**config.mk**
```make
export PLATFORM = asap7
export DESIGN_NAME = fifo_flags_flat
export DESIGN_NICKNAME = d
export VERILOG_FILES = /design/src/rtl/fifo_flags_pkg.sv /design/src/rtl/fifo_flags_if.sv /design/src/rtl/fifo_flags_mem.sv /design/src/rtl/fifo_flags.sv /design/src/flat_wrapper.sv
export SDC_FILE = /design/constraint.sdc
export NUM_CORES = 1
export LEC_CHECK = 0
export BUFFER_PORTS_ARGS = -buffer_cell BUFx3_ASAP7_75t_R
export CORE_ASPECT_RATIO = 0.9
export CORE_MARGIN = 0.75
export CORE_UTILIZATION = 40
export CORNER = WC
export CTS_CLUSTER_SIZE = 30
export DETAILED_ROUTE_END_ITERATION = 8
export PLACE_DENSITY = 0.63
export SLEW_MARGIN = 15
export SYNTH_ARGS = -nofsm -noshare
export SYNTH_HDL_FRONTEND = slang
export SYNTH_SLANG_ARGS = --single-unit
```
**constraint.sdc**
```tcl
# times in ps, capacitances in fF
create_clock -name clk_i -period 460 [get_ports clk_i]
set_input_delay 138 -clock clk_i [delete_from_list [all_inputs] [get_ports clk_i]]
set_output_delay 138 -clock clk_i [all_outputs]
set_load 10 [all_outputs]
```
**src/rtl/fifo_flags_pkg.sv**
```systemverilog
// Shared sizing helpers and read-mode constants for the flagged FIFO.
// Imported by the interface, memory and top-level files.
package fifo_pkg;

   typedef enum logic {
      FIFO_NORMAL    = 1'b0,
      FIFO_SHOWAHEAD = 1'b1
   } fifo_mode_e;

   localparam int FIFO_DEFAULT_WIDTH     = 8;
   localparam int FIFO_DEFAULT_DEPTH_BIT = 3;

   function automatic int depth_of(input int depth_bit);
      return 1 << depth_bit;
   endfunction

   // Occupancy must represent DEPTH itself, hence one bit wider than a pointer.
   function automatic int usedw_width(input int depth_bit);
      return depth_bit + 1;
   endfunction

endpackage

```
**src/rtl/fifo_flags_if.sv**
```systemverilog
// Producer/consumer side of the flagged FIFO; master drives requests, slave is the FIFO.
interface fifo_flags_if
   import fifo_pkg::*;
#(
   parameter int WIDTH     = FIFO_DEFAULT_WIDTH,
   parameter int DEPTH_BIT = FIFO_DEFAULT_DEPTH_BIT
);

   logic [WIDTH-1:0]   wr_data_i;
   logic               wr_req_i;
   logic               rd_req_i;
   logic [WIDTH-1:0]   rd_data_o;
   logic               full_o;
   logic               empty_o;
   logic               almost_full_o;
   logic               almost_empty_o;
   logic [DEPTH_BIT:0] usedw_o;
   logic               overflow_o;
   logic               underflow_o;

   modport master (
      output wr_data_i, wr_req_i, rd_req_i,
      input  rd_data_o, full_o, empty_o, almost_full_o, almost_empty_o,
             usedw_o, overflow_o, underflow_o
   );

   modport slave (
      input  wr_data_i, wr_req_i, rd_req_i,
      output rd_data_o, full_o, empty_o, almost_full_o, almost_empty_o,
             usedw_o, overflow_o, underflow_o
   );

endinterface

```
**src/rtl/fifo_flags_mem.sv**
```systemverilog
// Simple dual-port register array: synchronous write, combinational read.
// Contents are deliberately never reset.
module fifo_mem
   import fifo_pkg::*;
#(
   parameter int WIDTH     = FIFO_DEFAULT_WIDTH,
   parameter int DEPTH_BIT = FIFO_DEFAULT_DEPTH_BIT
) (
   input  logic                 clk_i,
   input  logic                 we_i,
   input  logic [DEPTH_BIT-1:0] waddr_i,
   input  logic [WIDTH-1:0]     wdata_i,
   input  logic [DEPTH_BIT-1:0] raddr_i,
   output logic [WIDTH-1:0]     rdata_o
);

   localparam int DEPTH = depth_of(DEPTH_BIT);

   logic [WIDTH-1:0] mem [DEPTH];

   always_ff @(posedge clk_i) begin
      if (we_i) begin
         mem[waddr_i] <= wdata_i;
      end
   end

   assign rdata_o = mem[raddr_i];

endmodule

```
**src/rtl/fifo_flags.sv**
```systemverilog
// Single-clock FIFO with occupancy count, almost-full/empty thresholds,
// overflow/underflow pulses and optional show-ahead read.
module fifo_flags
   import fifo_pkg::*;
#(
   parameter int WIDTH      = FIFO_DEFAULT_WIDTH,
   parameter int DEPTH_BIT  = FIFO_DEFAULT_DEPTH_BIT,
   parameter int SHOWAHEAD  = int'(FIFO_NORMAL),
   parameter int AFULL_LVL  = depth_of(DEPTH_BIT) - 1,
   parameter int AEMPTY_LVL = 1
) (
   input  logic         clk_i,
   input  logic         rst_i,
   fifo_flags_if.slave  bus
);

   localparam int               DEPTH    = depth_of(DEPTH_BIT);
   localparam int               UW       = usedw_width(DEPTH_BIT);
   localparam logic [UW-1:0]    DEPTH_U  = UW'(DEPTH);
   localparam logic [UW-1:0]    AFULL_U  = UW'(AFULL_LVL);
   localparam logic [UW-1:0]    AEMPTY_U = UW'(AEMPTY_LVL);

   logic [DEPTH_BIT-1:0] wr_ptr;
   logic [DEPTH_BIT-1:0] rd_ptr;
   logic [UW-1:0]        usedw;
   logic                 full;
   logic                 empty;
   logic                 rd_ok;
   logic                 wr_ok;
   logic                 overflow;
   logic                 underflow;
   logic [WIDTH-1:0]     mem_rdata;

   // Flags come only from the registered count, never from pointer compares.
   assign full  = (usedw == DEPTH_U);
   assign empty = (usedw == '0);

   // A read frees a slot in the same cycle, so a write at full is still taken.
   assign rd_ok = bus.rd_req_i && !empty;
   assign wr_ok = bus.wr_req_i && (!full || bus.rd_req_i);

   always_ff @(posedge clk_i) begin
      if (rst_i) begin
         wr_ptr    <= '0;
         rd_ptr    <= '0;
         usedw     <= '0;
         overflow  <= 1'b0;
         underflow <= 1'b0;
      end else begin
         if (wr_ok) begin
            wr_ptr <= wr_ptr + 1'b1;
         end
         if (rd_ok) begin
            rd_ptr <= rd_ptr + 1'b1;
         end
         case ({wr_ok, rd_ok})
            2'b10:   usedw <= usedw + 1'b1;
            2'b01:   usedw <= usedw - 1'b1;
            default: usedw <= usedw;
         endcase
         overflow  <= bus.wr_req_i && !wr_ok;
         underflow <= bus.rd_req_i && !rd_ok;
      end
   end

   fifo_mem #(
      .WIDTH     (WIDTH),
      .DEPTH_BIT (DEPTH_BIT)
   ) u_mem (
      .clk_i   (clk_i),
      .we_i    (wr_ok && !rst_i),
      .waddr_i (wr_ptr),
      .wdata_i (bus.wr_data_i),
      .raddr_i (rd_ptr),
      .rdata_o (mem_rdata)
   );

   generate
      if (SHOWAHEAD == int'(FIFO_SHOWAHEAD)) begin : g_showahead
         assign bus.rd_data_o = mem_rdata;
      end else begin : g_normal
         logic [WIDTH-1:0] rd_data_q;

         always_ff @(posedge clk_i) begin
            if (rst_i) begin
               rd_data_q <= '0;
            end else if (rd_ok) begin
               rd_data_q <= mem_rdata;
            end
         end

         assign bus.rd_data_o = rd_data_q;
      end
   endgenerate

   assign bus.full_o         = full;
   assign bus.empty_o        = empty;
   assign bus.almost_full_o  = (usedw >= AFULL_U);
   assign bus.almost_empty_o = (usedw <= AEMPTY_U);
   assign bus.usedw_o        = usedw;
   assign bus.overflow_o     = overflow;
   assign bus.underflow_o    = underflow;

endmodule

```
**src/flat_wrapper.sv**
```systemverilog
// flat-port wrapper written by rule: the top's interface ports become plain ports
module fifo_flags_flat import fifo_pkg::*;
#(
   parameter int WIDTH      = FIFO_DEFAULT_WIDTH,
   parameter int DEPTH_BIT  = FIFO_DEFAULT_DEPTH_BIT,
   parameter int SHOWAHEAD  = int'(FIFO_NORMAL),
   parameter int AFULL_LVL  = depth_of(DEPTH_BIT) - 1,
   parameter int AEMPTY_LVL = 1
)
  (clk_i, rst_i, bus_wr_data_i, bus_wr_req_i, bus_rd_req_i, bus_rd_data_o, bus_full_o, bus_empty_o, bus_almost_full_o, bus_almost_empty_o, bus_usedw_o, bus_overflow_o, bus_underflow_o);
  fifo_flags_if #(.WIDTH(WIDTH), .DEPTH_BIT(DEPTH_BIT)) bus_i ();
  input  logic clk_i;
  input  logic rst_i;
  input wire logic [$bits(bus_i.wr_data_i)-1:0] bus_wr_data_i;
  input wire logic [$bits(bus_i.wr_req_i)-1:0] bus_wr_req_i;
  input wire logic [$bits(bus_i.rd_req_i)-1:0] bus_rd_req_i;
  output wire logic [$bits(bus_i.rd_data_o)-1:0] bus_rd_data_o;
  output wire logic [$bits(bus_i.full_o)-1:0] bus_full_o;
  output wire logic [$bits(bus_i.empty_o)-1:0] bus_empty_o;
  output wire logic [$bits(bus_i.almost_full_o)-1:0] bus_almost_full_o;
  output wire logic [$bits(bus_i.almost_empty_o)-1:0] bus_almost_empty_o;
  output wire logic [$bits(bus_i.usedw_o)-1:0] bus_usedw_o;
  output wire logic [$bits(bus_i.overflow_o)-1:0] bus_overflow_o;
  output wire logic [$bits(bus_i.underflow_o)-1:0] bus_underflow_o;
  assign bus_i.wr_data_i = bus_wr_data_i;
  assign bus_i.wr_req_i = bus_wr_req_i;
  assign bus_i.rd_req_i = bus_rd_req_i;
  assign bus_rd_data_o = bus_i.rd_data_o;
  assign bus_full_o = bus_i.full_o;
  assign bus_empty_o = bus_i.empty_o;
  assign bus_almost_full_o = bus_i.almost_full_o;
  assign bus_almost_empty_o = bus_i.almost_empty_o;
  assign bus_usedw_o = bus_i.usedw_o;
  assign bus_overflow_o = bus_i.overflow_o;
  assign bus_underflow_o = bus_i.underflow_o;
  fifo_flags #(.WIDTH(WIDTH), .DEPTH_BIT(DEPTH_BIT), .SHOWAHEAD(SHOWAHEAD), .AFULL_LVL(AFULL_LVL), .AEMPTY_LVL(AEMPTY_LVL)) u_core (.clk_i(clk_i), .rst_i(rst_i), .bus(bus_i));
endmodule
```
; ---- Yosys cells after proc, flatten, opt, wreduce, memory -nomap -nowiden
; Memory sizes are Yosys's and may differ from the RTL's. A register that Yosys moved wholly into a read port is not among the register bits.
; Cells that the tools add are included.
[word_totals]
memories = 1
elab_cells = 31
ff_bits = 12
ram_bits = 64
input_bits = 12
output_inout_bits = 18
[op_classes]
reduce_logical = 13
add_sub_neg = 4
mux = 3
n_lt_le_gt_ge = 2
eq_ne = 3
[mem_list]
columns = name, words, width, read_ports, rd_ports_with_merged_regs, wr, line
row1 = u_core.u_mem.mem, 8, 8, 1, 1, 1, fifo_flags_mem.sv:19  ; logic [WIDTH-1:0] mem [DEPTH];
[op_table]
columns = cell, n
row1 = one-hot mux 4 bit (2 select lines), 1
row2 = "adder 3 x 1 -> 3 bit, second input constant", 2
row3 = logical AND 1 bit, 5
row4 = logical NOT 1 bit, 5
row5 = "adder 4 x 1 -> 4 bit, second input constant", 1
row6 = "== test 4 bit, second input constant", 1
row7 = ">= comparator 4 x 3 -> 1 bit, second input constant", 1
row8 = "less-or-equal comparator 4 x 1 -> 1 bit, second input constant", 1
row9 = logical NOT 4 bit, 1
row10 = "subtractor 4 x 1 -> 4 bit, second input constant", 1
row11 = "== test 2 x 1 -> 1 bit, second input constant", 1
row12 = "== test 2 bit, second input constant", 1
row13 = 2-to-1 mux 1 bit, 2
row14 = nonzero test 2 bit, 1
row15 = logical OR 1 bit, 1

; ---- Longest topological paths before layout
; Gate-level depths: netlist of run 1.
[logic_depth]
depth_word = 7
depth_mapped = 7
mapped_depth_nobuf = 4

; ---- Modules after synthesis
; Synthesis of run 1 repeated with hierarchy kept, for this count alone.
[hier_totals]
cells_unflattened = 473
hier_area_um2 = 60.288
[modules_own_cells]
columns = mod, cells_each, n_inst, area_per_inst_um2, seq_area_each_um2
row1 = fifo_mem, 337, 1, 43.988, 18.662
row2 = fifo_flags, 136, 1, 16.300, 5.832

; ---- Worst setup path before layout of run 1
; Ideal clock, no wire load.
[synth_timing]
path_type = in2reg
startpoint = input bus_rd_req_i
endpoint = memory u_core.u_mem.mem[6][0] in the netlist's numbering
cell_stages = 7
required_time_ps = 450.8
path_buffers = 3
slack_ps = 65.7
setup_ps = 9.2
arrival_ps = 385.1
path_cell_list = BUFx6f -> OR2x6 -> OA211x2 -> BUFx12f -> BUFx12f -> AND3x1 -> AO21x2
[synth_between]
elab_chain_len = 5
[synth_lines]
columns = element, line
row1 = "start, declared", flat_wrapper.sv:16  ; input wire logic [$bits(bus_i.rd_req_i)-1:0] bus_rd_req_i;
row2 = logical OR 1 bit, fifo_flags.sv:40  ; assign wr_ok = bus.wr_req_i && (!full || bus.rd_req_i);
row3 = logical AND 1 bit, fifo_flags.sv:40
row4 = logical AND 1 bit, fifo_flags.sv:71  ; .we_i (wr_ok && !rst_i),
row5 = 2-to-1 mux 1 bit, fifo_flags_mem.sv:22  ; if (we_i) begin
row6 = 2-to-1 mux 1 bit (implied by the code), fifo_flags_mem.sv:23  ; mem[waddr_i] <= wdata_i;
row7 = "end, declared", fifo_flags_mem.sv:19
; Every way passes these cells.

; ---- Worst setup path after layout of run 1
[layout_timing]
startpoint = register u_core.usedw[2], in the netlist u_core.bus.usedw_o[2]
endpoint = output bus_almost_full_o
[layout_between]
elab_chain_len = 1
[layout_lines]
columns = element, line
row1 = "start, declared", fifo_flags.sv:25  ; logic [UW-1:0] usedw;
row2 = "start signal, assigned", fifo_flags.sv:57  ; 2'b10: usedw <= usedw + 1'b1;
row3 = "start signal, assigned", fifo_flags.sv:58  ; 2'b01: usedw <= usedw - 1'b1;
row4 = "start signal, assigned", fifo_flags.sv:59  ; default: usedw <= usedw;
row5 = >= comparator 4 x 3 -> 1 bit, fifo_flags.sv:98  ; assign bus.almost_full_o = (usedw >= AFULL_U);
row6 = "end, declared", flat_wrapper.sv:20  ; output wire logic [$bits(bus_i.almost_full_o)-1:0] bus_almost_full_o;
; Every way passes these cells.

==> results of run 1 <==
## cell families (layout without fill, tap and decap cells)
family          after synthesis  in the layout  share of synthesized area [%]
compound gates              120            120                           20.1
xor+xnor                      4              4                           1.05
buf+inv                     131            162                           14.9
simple gates                164            164                           24.7
flops                        84             84                           39.2
## cells in the mapped netlist, types with 8 or more instances
library cell	n
AND3x1	72
NAND2x1	34
NOR2x1	12
OR3x1	20
BUFx6f	9
AO21x1	35
AO32x1	8
NAND2x2	8
BUFx2	12
INVx1	87
DFFHQNx1	84
OA211x2	35
AO21x2	29
BUFx3	8
## power groups by stage
stage	sequential, W	combinational [W]	clock [W]
5_1_grt	0.000224	0.000126	0.000112
2_1_floorplan	0.000229	0.000105	0
3_5_place_dp	0.000231	0.000113	0
6_report	0.000223	0.000121	0.000105
3_3_place_gp	0.000231	0.000112	0
4_1_cts	0.000223	0.000117	0.000106
## how the worst min path moves through the flow
stage,from,to,slack (ps),depth (start not counted)
finish,bus_wr_data_i[2],u_core.u_mem.mem[6][2],89,2
global route,bus_wr_data_i[2],u_core.u_mem.mem[6][2],82,2
CTS,bus_wr_data_i[2],u_core.u_mem.mem[6][2],86,2
detailed placement,u_core.u_mem.mem[7][0],u_core.u_mem.mem[7][0],96,2
global placement,u_core.u_mem.mem[7][2],u_core.u_mem.mem[7][2],96,2
floorplan,u_core.u_mem.mem[7][0],u_core.u_mem.mem[7][0],94,2
## metal layers
metal | vias to the layer above | GRT usage, % | routed length, um
M1 | 1715 | - | -
M5 | 0 | 1.45 | 18
M3 | 188 | 14.3 | 550
M7 | - | 0 | 0
M4 | 23 | 2.74 | 100
M2 | 2237 | 20.5 | 554
M6 | 0 | 0 | 0
## stage by stage
step	setup TNS (ps)	instances	util, %
CTS	-48.5	615	43.5
global route	-105	620	44.0
detailed placement	0	593	41.7
global placement	0	593	41.7
finish	-26.7	620	44.0
floorplan	0	503	-
## flip-flops by register name, summed over array words and instances (netlist names)
name,count
u_core.bus.usedw_o,4
u_core.bus.underflow_o,1
u_core.bus.overflow_o,1
u_core.rd_ptr,3
u_core.wr_ptr,3
u_core.u_mem.mem,64
u_core.bus.rd_data_o,8
## area by class of cell
class | count | area, um^2
fillers | 785 | 85.4
multi-input cells | 288 | 28.8
flip-flops and latches | 84 | 24.5
repair buffers | 58 | 5.55
inverters | 88 | 3.89
well taps | 86 | 2.51
clock buffers | 13 | 1.52
clock inverters | 3 | 0.219
## worst register-to-register path, delay by kind of cell, from the launching register on
family,cells,stage delay [ps]
and+or+nand+nor,2,71
DFF,1,100
AOI/OAI and AO/OA,2,102
buffers and inverters,3,151
## what timing repair did
item / CTS / global route
pin swaps: 0 / 3
setup buffers: 6 / 5
resized for setup: 17 / 9
setup endpoints to repair: 7 / 7
==> flow_summary.json, run 1 <==
{
  "syn_avg_cell_area_um2": 0.124,
  "layout_common_cells": "INVx1, DFFHQNx1, AND3x1, OA211x2, AO21x1",
  "path_clk_slew_ps": 40,
  "route.detailed.wl_per_inst_um": 1.97,
  "period_share_pct": 103,
  "slew_headroom_pct": 59.1,
  "post-place-ws_ps": 13.7,
  "dieArea_um2": 196,
  "startpoint": "u_core.bus.usedw_o[2]",
  "drt-initial-drc-count": 114,
  "vias_per_cell": 6.71,
  "finalNetCount": 541,
  "p_per_area_nw_per_um2": 6710,
  "syn-cell-area_um2": 62.4,
  "coreArea_um2": 152,
  "cts-root-buf": "BUFx4",
  "yosys_warnings": 1,
  "cp.arrival_ps": 335,
  "grt_pass1_vias": 3799,
  "slowest_delay_ps": 90,
  "n_antenna_cell": 0,
  "clk_latency_ps": 96,
  "grt_pass1_wl_mm": 1.94,
  "ios": 30,
  "violations": "setup timing",
  "final_area_um2": 67.0,
  "power.share.clock_pct": 23.5,
  "fin_crit_ps": 473,
  "peakVddDrop_v": 0.00226,
  "p_switching_w": 0.000130,
  "cts_sinks": 84,
  "synth_cells": 503,
  "die-height_um": 13.4,
  "path_cells": "BUFx3 > OR3x1 > NAND2x1 > BUFx6f",
  "holdWs_ps": 89.4,
  "crit_buf_inv": 2,
  "synth.top_cell.area_share_pct": 39.2,
  "slew_viol_final": 0,
  "row_count": 43,
  "leakage_nw": 896,
  "grt.total_usage_pct": 7.96,
  "clock_path_buffers": 2,
  "power_w": 0.000449,
  "fmax_mhz": 2110,
  "place.gp.congestion": 0.558,
  "ys_ff_latch": 84,
  "netlist_top_cells_area": "DFFHQNx1, AND3x1, OA211x2",
  "reg2reg_slack_ps": 13,
  "drtPass1Iterations": 4,
  "cts_tree": "done",
  "cp.required_ps": 322,
  "cp_max_fo": 3,
  "grt_max_degree": 22,
  "h-tree-depth": 3,
  "dpl.hpwl_um": 839,
  "vias": 4163,
  "power_frac_seq_pct": 49.6,
  "comb_power_share_pct": 26.9,
  "fin_worst_skew_ps": 7.56,
  "worst_slack_ps": -13.0,
  "reg2reg_depth": 7,
  "synth.distinct_cells": 35,
  "cp_slowest_cell": "DFFHQNx1",
  "startpoint_type": "flop",
  "cp-endpoint": "bus_almost_full_o",
  "layout_commonest_cell": "INVx1",
  "grt_overflow": 0,
  "max_cap_viol_count": 0,
  "synth_largest_area_cell": "DFFHQNx1",
  "synth_nets": 515,
  "finalSetupViolations": 4,
  "worst-setup-path-type": "reg2out",
  "holdBufCountCts": 0,
  "ys_seq_area_share_pct": 39.2,
  "r2r-start": "u_core.bus.usedw_o[0]",
  "reg2reg_to": "u_core.u_mem.mem[6][3]",
  "drc": 0,
  "async_flop_share_pct": 0,
  "start_util_pct": 41.0,
  "crit_family": "flip-flops",
  "wl_mm": 1.22,
  "outcome": "finished with violations",
  "rsz0062_at_grt": "true",
  "ys.flop_type": "DFFHQNx1",
  "placed_cell_area_um2": 63.6,
  "worst_pin_slew_ps": 131,
  "hold_viol": 0,
  "syn_to_final_growth_pct": 7.24,
  "crit_cells": 4,
  "drive_gt1_share_pct": 31.8,
  "port_buffers": 29,
  "internal_power_w": 0.000318,
  "hold_path.class": "in2reg",
  "switching_share_pct": 29.0,
  "endpoint_kind": "primary output",
  "ant_nets": 0,
  "chipWidth_um": 14.7,
  "cts_buffers": 9
}
Power figures use the tool's default switching activity.
==> run 2, diff against run 1 <==
--- a/config.mk
+++ b/config.mk
@@ -5,7 +5,7 @@
 export SDC_FILE = /design/constraint.sdc
 export NUM_CORES = 1
 export LEC_CHECK = 0
-export BUFFER_PORTS_ARGS = -buffer_cell BUFx3_ASAP7_75t_R
+export BUFFER_PORTS_ARGS = -buffer_cell BUFx2_ASAP7_75t_R
 export CORE_ASPECT_RATIO = 0.9
 export CORE_MARGIN = 0.75
 export CORE_UTILIZATION = 40
==> run 2 against run 1 <==
- the flow still finishes with violations (setup timing)
- critical path depth shrank 1
- flip-flop and latch count is the same
- non-clock buffer count grew 12
- critical endpoint is now bus_empty_o
- largest cell class unchanged
==> flow_summary.json, run 2 (synthesized netlist as in run 1, its figures left out) <==
{
  "layout_commonest_cell": "INVx1",
  "finalSetupViolations": 3,
  "route.detailed.wl_per_inst_um": 1.92,
  "hold_viol": 0,
  "fin_crit_ps": 479,
  "multi_input_area_um2": 28.6,
  "drc": 0,
  "cp.required_ps": 322,
  "wl_mm": 1.22,
  "worst_slack_ps": -19.4,
  "largest_reg_flops": 64,
  "final_area_um2": 67.8,
  "dpl.hpwl_um": 851,
  "reg2reg_to": "u_core.u_mem.mem[4][2]",
  "slew_viol_final": 0,
  "cts-root-buf": "BUFx4",
  "dp_cells": 598,
  "grt_pass1_vias": 3868,
  "clk_latency_ps": 95,
  "grt_pass1_wl_mm": 1.91,
  "cp.arrival_ps": 341,
  "coreArea_um2": 152,
  "drt-initial-drc-count": 126,
  "drive_gt1_share_pct": 33.2,
  "finalNetCount": 553,
  "place.gp.congestion": 0.552,
  "holdWs_ps": 96.9,
  "drtPass1Iterations": 4,
  "ant_nets": 0,
  "die-height_um": 13.4,
  "tns_ps": -38.1,
  "worst_pin_slew_ps": 128,
  "ios": 30,
  "outcome": "finished with violations",
  "cp-endpoint": "bus_empty_o",
  "slew_headroom_pct": 60.1,
  "max_cap_viol_count": 0,
  "h-tree-depth": 3,
  "start_util_pct": 41.0,
  "path_clk_slew_ps": 38,
  "cts_tree": "done",
  "vias": 4207,
  "layout_common_cells": "INVx1, DFFHQNx1, AND3x1, BUFx2",
  "dieArea_um2": 196,
  "cts_sinks": 84,
  "reg2reg_slack_ps": 37,
  "ff_latch_area_um2": 24.5,
  "top_register": "u_core.u_mem.mem",
  "row_count": 43,
  "p_per_area_nw_per_um2": 7030,
  "fin_worst_skew_ps": 6.94,
  "fillers": 805,
  "grt.total_usage_pct": 7.83,
  "rsz0062_at_grt": "true",
  "reg2reg_depth": 7,
  "leakage_nw": 901,
  "worst-setup-path-type": "reg2out",
  "peakVddDrop_v": 0.00216,
  "cp_max_fo": 4,
  "startpoint": "u_core.bus.usedw_o[0]",
  "fmax_mhz": 2090,
  "port_buffers": 29,
  "vias_per_cell": 6.66,
  "clock_path_buffers": 2,
  "r2r-start": "u_core.bus.usedw_o[1]",
  "period_share_pct": 104,
  "hold_path.class": "reg2reg",
  "violations": "setup timing",
  "grt_overflow": 0,
  "holdBufCountCts": 0,
  "placed_cell_area_um2": 63.5,
  "grt_max_degree": 22,
  "cts_buffers": 9,
  "syn_to_final_growth_pct": 8.64,
  "final_cells": 632,
  "n_antenna_cell": 0,
  "post-place-ws_ps": 12.8,
  "startpoint_type": "flop",
  "chipWidth_um": 14.7,
  "endpoint_kind": "primary output"
}
[run 2: cell types whose count changed in the layout (fill, tap and decap cells not counted), sizes merged]
| cell | previous run | this run |
|---|---|---|
| BUF | 71 | 86 |
| INV | 91 | 88 |
[run 2: what timing repair did]
item	4_1_cts	5_1_grt
resized for setup	22	6
endpoints found under the setup margin	8	17
setup buffers	9	9
pin swaps	2	1
[run 2: how the worst min path moves through the flow]
stage                                 startpoint                     end  slack (ps)  cells after the start
final                     u_core.u_mem.mem[7][1]  u_core.u_mem.mem[7][1]          97                      2
after global routing            bus_wr_data_i[2]  u_core.u_mem.mem[6][2]          93                      2
after CTS                 u_core.u_mem.mem[7][1]  u_core.u_mem.mem[7][1]          98                      2
after detailed placement  u_core.u_mem.mem[7][1]  u_core.u_mem.mem[7][1]          97                      2
after global placement    u_core.u_mem.mem[7][4]  u_core.u_mem.mem[7][4]          97                      2
after floorplan           u_core.u_mem.mem[7][0]  u_core.u_mem.mem[7][0]          94                      2
[run 2: where the power goes]
part           total (W)  internal [W]  switching [W]
clock network   0.000134     0.0000776      0.0000564
logic           0.000119     0.0000588      0.0000600
registers       0.000224      0.000210      0.0000131
[run 2: metal layers]
layer  up-vias  track usage [%]  routed length [um]  share of wire (%)
M1        1740                -                   -                  -
M2        2243             19.6                 536                 44
M3         198             14.3                 555                 46
M4          26             3.00                 103                8.5
M5           0             1.40                  19                1.6
M6           0                0                   0                  0
M7           -                0                   0                  0
[run 2: critical path: stages (launching register included)]
cell and delay, ps:
DFFHQNx1 107, BUFx3 46, AND4x2 55, BUFx6f 38
[run 2: layout make-up]
cell class,count,share of cell area (%)
inverter,88,5.74
timing repair buffer,70,8.70
multi-input combinational,288,42.2
clock buffer,16,3.48
tap,86,3.70
sequential,84,36.1
[run 2: metrics by stage]
stage / utilization [%] / total power, W
6_report: 44.5 / 0.000477
5_1_grt: 44.5 / 0.000491
4_1_cts: 44.0 / 0.000476
3_5_place_dp: 41.7 / 0.000342
3_3_place_gp: 41.7 / 0.000342
2_1_floorplan: - / 0.000334
==> run 3, diff against run 2 <==
--- a/config.mk
+++ b/config.mk
@@ -5,6 +5,7 @@
 export SDC_FILE = /design/constraint.sdc
 export NUM_CORES = 1
 export LEC_CHECK = 0
+export ABC_AREA = 1
 export BUFFER_PORTS_ARGS = -buffer_cell BUFx2_ASAP7_75t_R
 export CORE_ASPECT_RATIO = 0.9
 export CORE_MARGIN = 0.75
@@ -12,7 +13,7 @@
 export CORNER = WC
 export CTS_CLUSTER_SIZE = 30
 export DETAILED_ROUTE_END_ITERATION = 8
-export PLACE_DENSITY = 0.63
+export PLACE_DENSITY = 0.62
 export SLEW_MARGIN = 15
 export SYNTH_ARGS = -nofsm -noshare
 export SYNTH_HDL_FRONTEND = slang
==> run 3 against run 2 <==
- the flow still finishes with violations (setup timing)
- register-to-register slack lost 33 ps
- total power grew 22%
- design area grew 15%
- global-route usage grew 0.29 points
- sequential power grew 8%
- final cell count grew 9.8%
- first-iteration DRC count shrank 37%
- via count grew 13%
- non-clock buffer count is the same
- die area grew 12%
- wire length grew 15%
- largest cell class unchanged
==> flow_summary.json, run 3 <==
{
  "outcome": "finished with violations",
  "violations": "setup timing",
  "grt_max_degree": 51,
  "syn_avg_cell_area_um2": 0.128,
  "top_register": "u_core.u_mem.mem",
  "grt_overflow": 0,
  "hold_path.class": "in2reg",
  "period_share_pct": 104,
  "fin_worst_skew_ps": 6.90,
  "largest_reg_flops": 64,
  "r2r-start": "u_core.bus.usedw_o[3]",
  "chipWidth_um": 15.5,
  "drive_gt1_share_pct": 32.9,
  "yosysMostFrequentCell": "DFFHQNx1",
  "syn-cell-area_um2": 70.8,
  "synth_cells": 552,
  "hold_viol": 0,
  "placed_cell_area_um2": 73.8,
  "netlist_top_cells_area": "DFFHQNx1, OAI21x1, NOR2x2",
  "synth.top_cell.area_share_pct": 34.6,
  "dieArea_um2": 219,
  "wl_m3_um": 642,
  "grt.total_usage_pct": 8.12,
  "clk_latency_ps": 97,
  "fin_crit_ps": 480,
  "worst-setup-path-type": "reg2out",
  "synth_largest_area_cell": "DFFHQNx1",
  "slew_viol_final": 0,
  "route.detailed.wl_per_inst_um": 2.01,
  "fmax_mhz": 2080,
  "rsz0062_at_grt": "true",
  "async_flop_share_pct": 0,
  "drt-initial-drc-count": 80,
  "ios": 30,
  "hold_end": "u_core.u_mem.mem[3][3]",
  "endpoint_kind": "primary output",
  "layout_commonest_cell": "DFFHQNx1",
  "leakage_nw": 986,
  "worst_pin_slew_ps": 182,
  "startpoint_type": "flop",
  "hold_depth": 3,
  "wl_m2_um": 627,
  "grt_pass1_wl_mm": 2.21,
  "wl_mm": 1.40,
  "cp.required_ps": 322,
  "yosys_warnings": 1,
  "worst_slack_ps": -19.9,
  "power.share.clock_pct": 21.1,
  "reg2reg_depth": 10,
  "switching_share_pct": 35.7,
  "vias_per_cell": 6.84,
  "n_antenna_cell": 0,
  "wl_m4_um": 92,
  "max_cap_viol_count": 0,
  "finalNetCount": 609,
  "path_clk_slew_ps": 41,
  "cts-root-buf": "BUFx4",
  "peakVddDrop_v": 0.00176,
  "final_util_pct": 45.0,
  "ys.flop_type": "DFFHQNx1",
  "reg2reg_to": "u_core.u_mem.mem[4][7]",
  "post-place-ws_ps": 32.9,
  "tns_ps": -47.9,
  "hold_start": "bus_wr_data_i[3]",
  "cts_sinks": 84,
  "p_per_area_nw_per_um2": 7460,
  "drtPass1Iterations": 2,
  "port_buffers": 29,
  "cp_max_fo": 4,
  "reg2reg_slack_ps": 4,
  "place.gp.congestion": 0.580,
  "final_area_um2": 78.2,
  "coreArea_um2": 174,
  "layout_common_cells": "DFFHQNx1, AND3x1, NOR2x1, OA21x2, OAI21x1",
  "clock_path_buffers": 2,
  "dpl.hpwl_um": 978,
  "synth.distinct_cells": 24,
  "syn_to_final_growth_pct": 10.5,
  "cp.arrival_ps": 342,
  "synthTopCellsByCount": "DFFHQNx1, AND3x1, NOR2x1",
  "ys_seq_area_share_pct": 34.6,
  "comb_power_share_pct": 37.6,
  "p_switching_w": 0.000208,
  "h-tree-depth": 3,
  "slew_headroom_pct": 43.0,
  "row_count": 46,
  "cts_buffers": 9,
  "finalSetupViolations": 4,
  "ant_nets": 0,
  "synth_nets": 564,
  "ys_ff_latch": 84,
  "internal_power_w": 0.000374,
  "power_w": 0.000583,
  "drc": 0,
  "start_util_pct": 40.7,
  "cts_tree": "done",
  "grt_pass1_vias": 4377,
  "power_frac_seq_pct": 41.3,
  "vias": 4746,
  "holdBufCountCts": 0,
  "die-height_um": 14.1
}
[run 3: changes by cell type in the layout (fill, tap and decap cells not counted), moves of 32 or more]
| cell | change |
|---|---|
| AOI21x1 | +44 |
| OAI21x1 | +52 |
| AO21x1 | -32 |
| OA211x2 | -35 |
| NOR2x2 | +42 |
| OA21x2 | +51 |
| NOR2x1 | +44 |
[run 3: how the worst max path moves through the flow]
stage | depth (start not counted) | slack, ps | endpoint | startpoint
4_1_cts | 3 | -24 | bus_empty_o | u_core.bus.usedw_o[3]
2_1_floorplan | 9 | -16 | u_core.u_mem.mem[0][0] | u_core.bus.usedw_o[3]
5_1_grt | 4 | -35 | bus_almost_full_o | u_core.bus.usedw_o[0]
3_5_place_dp | 8 | 33 | u_core.u_mem.mem[1][6] | u_core.bus.usedw_o[0]
6_report | 4 | -20 | bus_almost_full_o | u_core.bus.usedw_o[0]
3_3_place_gp | 8 | 38 | u_core.u_mem.mem[1][0] | u_core.bus.usedw_o[0]
[run 3: timing repair]
action / in CTS / in global routing
setup endpoints to repair: 5 / 55
resized for setup: 17 / 18
setup buffers: 10 / 6
pin swaps: 6 / 6
gates cloned: 0 / 1
[run 3: routing by layer]
metal	vias to the layer above	track usage [%]	share of wire, %
M7	-	0	0
M4	34	1.97	6.6
M5	0	2.40	2.5
M6	0	0	0
M2	2617	20.1	45
M1	1898	-	-
M3	197	15.2	46
[run 3: final cells by class]
cell class,instances,area [um^2]
clock buffers,15,2.01
repair buffers,70,6.30
fillers,843,95.5
flip-flops and latches,84,24.5
well taps,92,2.68
multi-input cells,374,40.0
inverters,58,2.61
clock inverters,1,0.0729
[run 3: critical path, stage by stage, from the launching register on]
cell and delay, ps:
DFFHQNx1 111, NOR2x1 39, NAND2x1 35, NAND2x1 22, BUFx6f 38
[run 3: power groups by stage]
stage	logic, W	clock network [W]	registers, W
6_report	0.000220	0.000123	0.000241
5_1_grt	0.000230	0.000130	0.000242
4_1_cts	0.000218	0.000125	0.000241
3_5_place_dp	0.000210	0	0.000248
3_3_place_gp	0.000208	0	0.000248
2_1_floorplan	0.000187	0	0.000245
[run 3: kinds of logic (layout without fill, tap and decap cells)]
kind of cell | after synthesis | count (layout) | synth area share, %
xor gates and xnor gates | 4 | 4 | 0.906
AOI/OAI and AO/OA | 163 | 163 | 25.7
DFF | 84 | 84 | 34.6
buffers and inverters | 94 | 144 | 9.13
and+or+nand+nor | 207 | 207 | 29.6
[run 3: per-stage QoR]
step / std cells / hold WS (ps)
floorplan: 552 / 77.3
global placement: 661 / 79.3
detailed placement: 661 / 80.7
CTS: 687 / 68.7
global route: 694 / 61.9
finish: 694 / 66.6
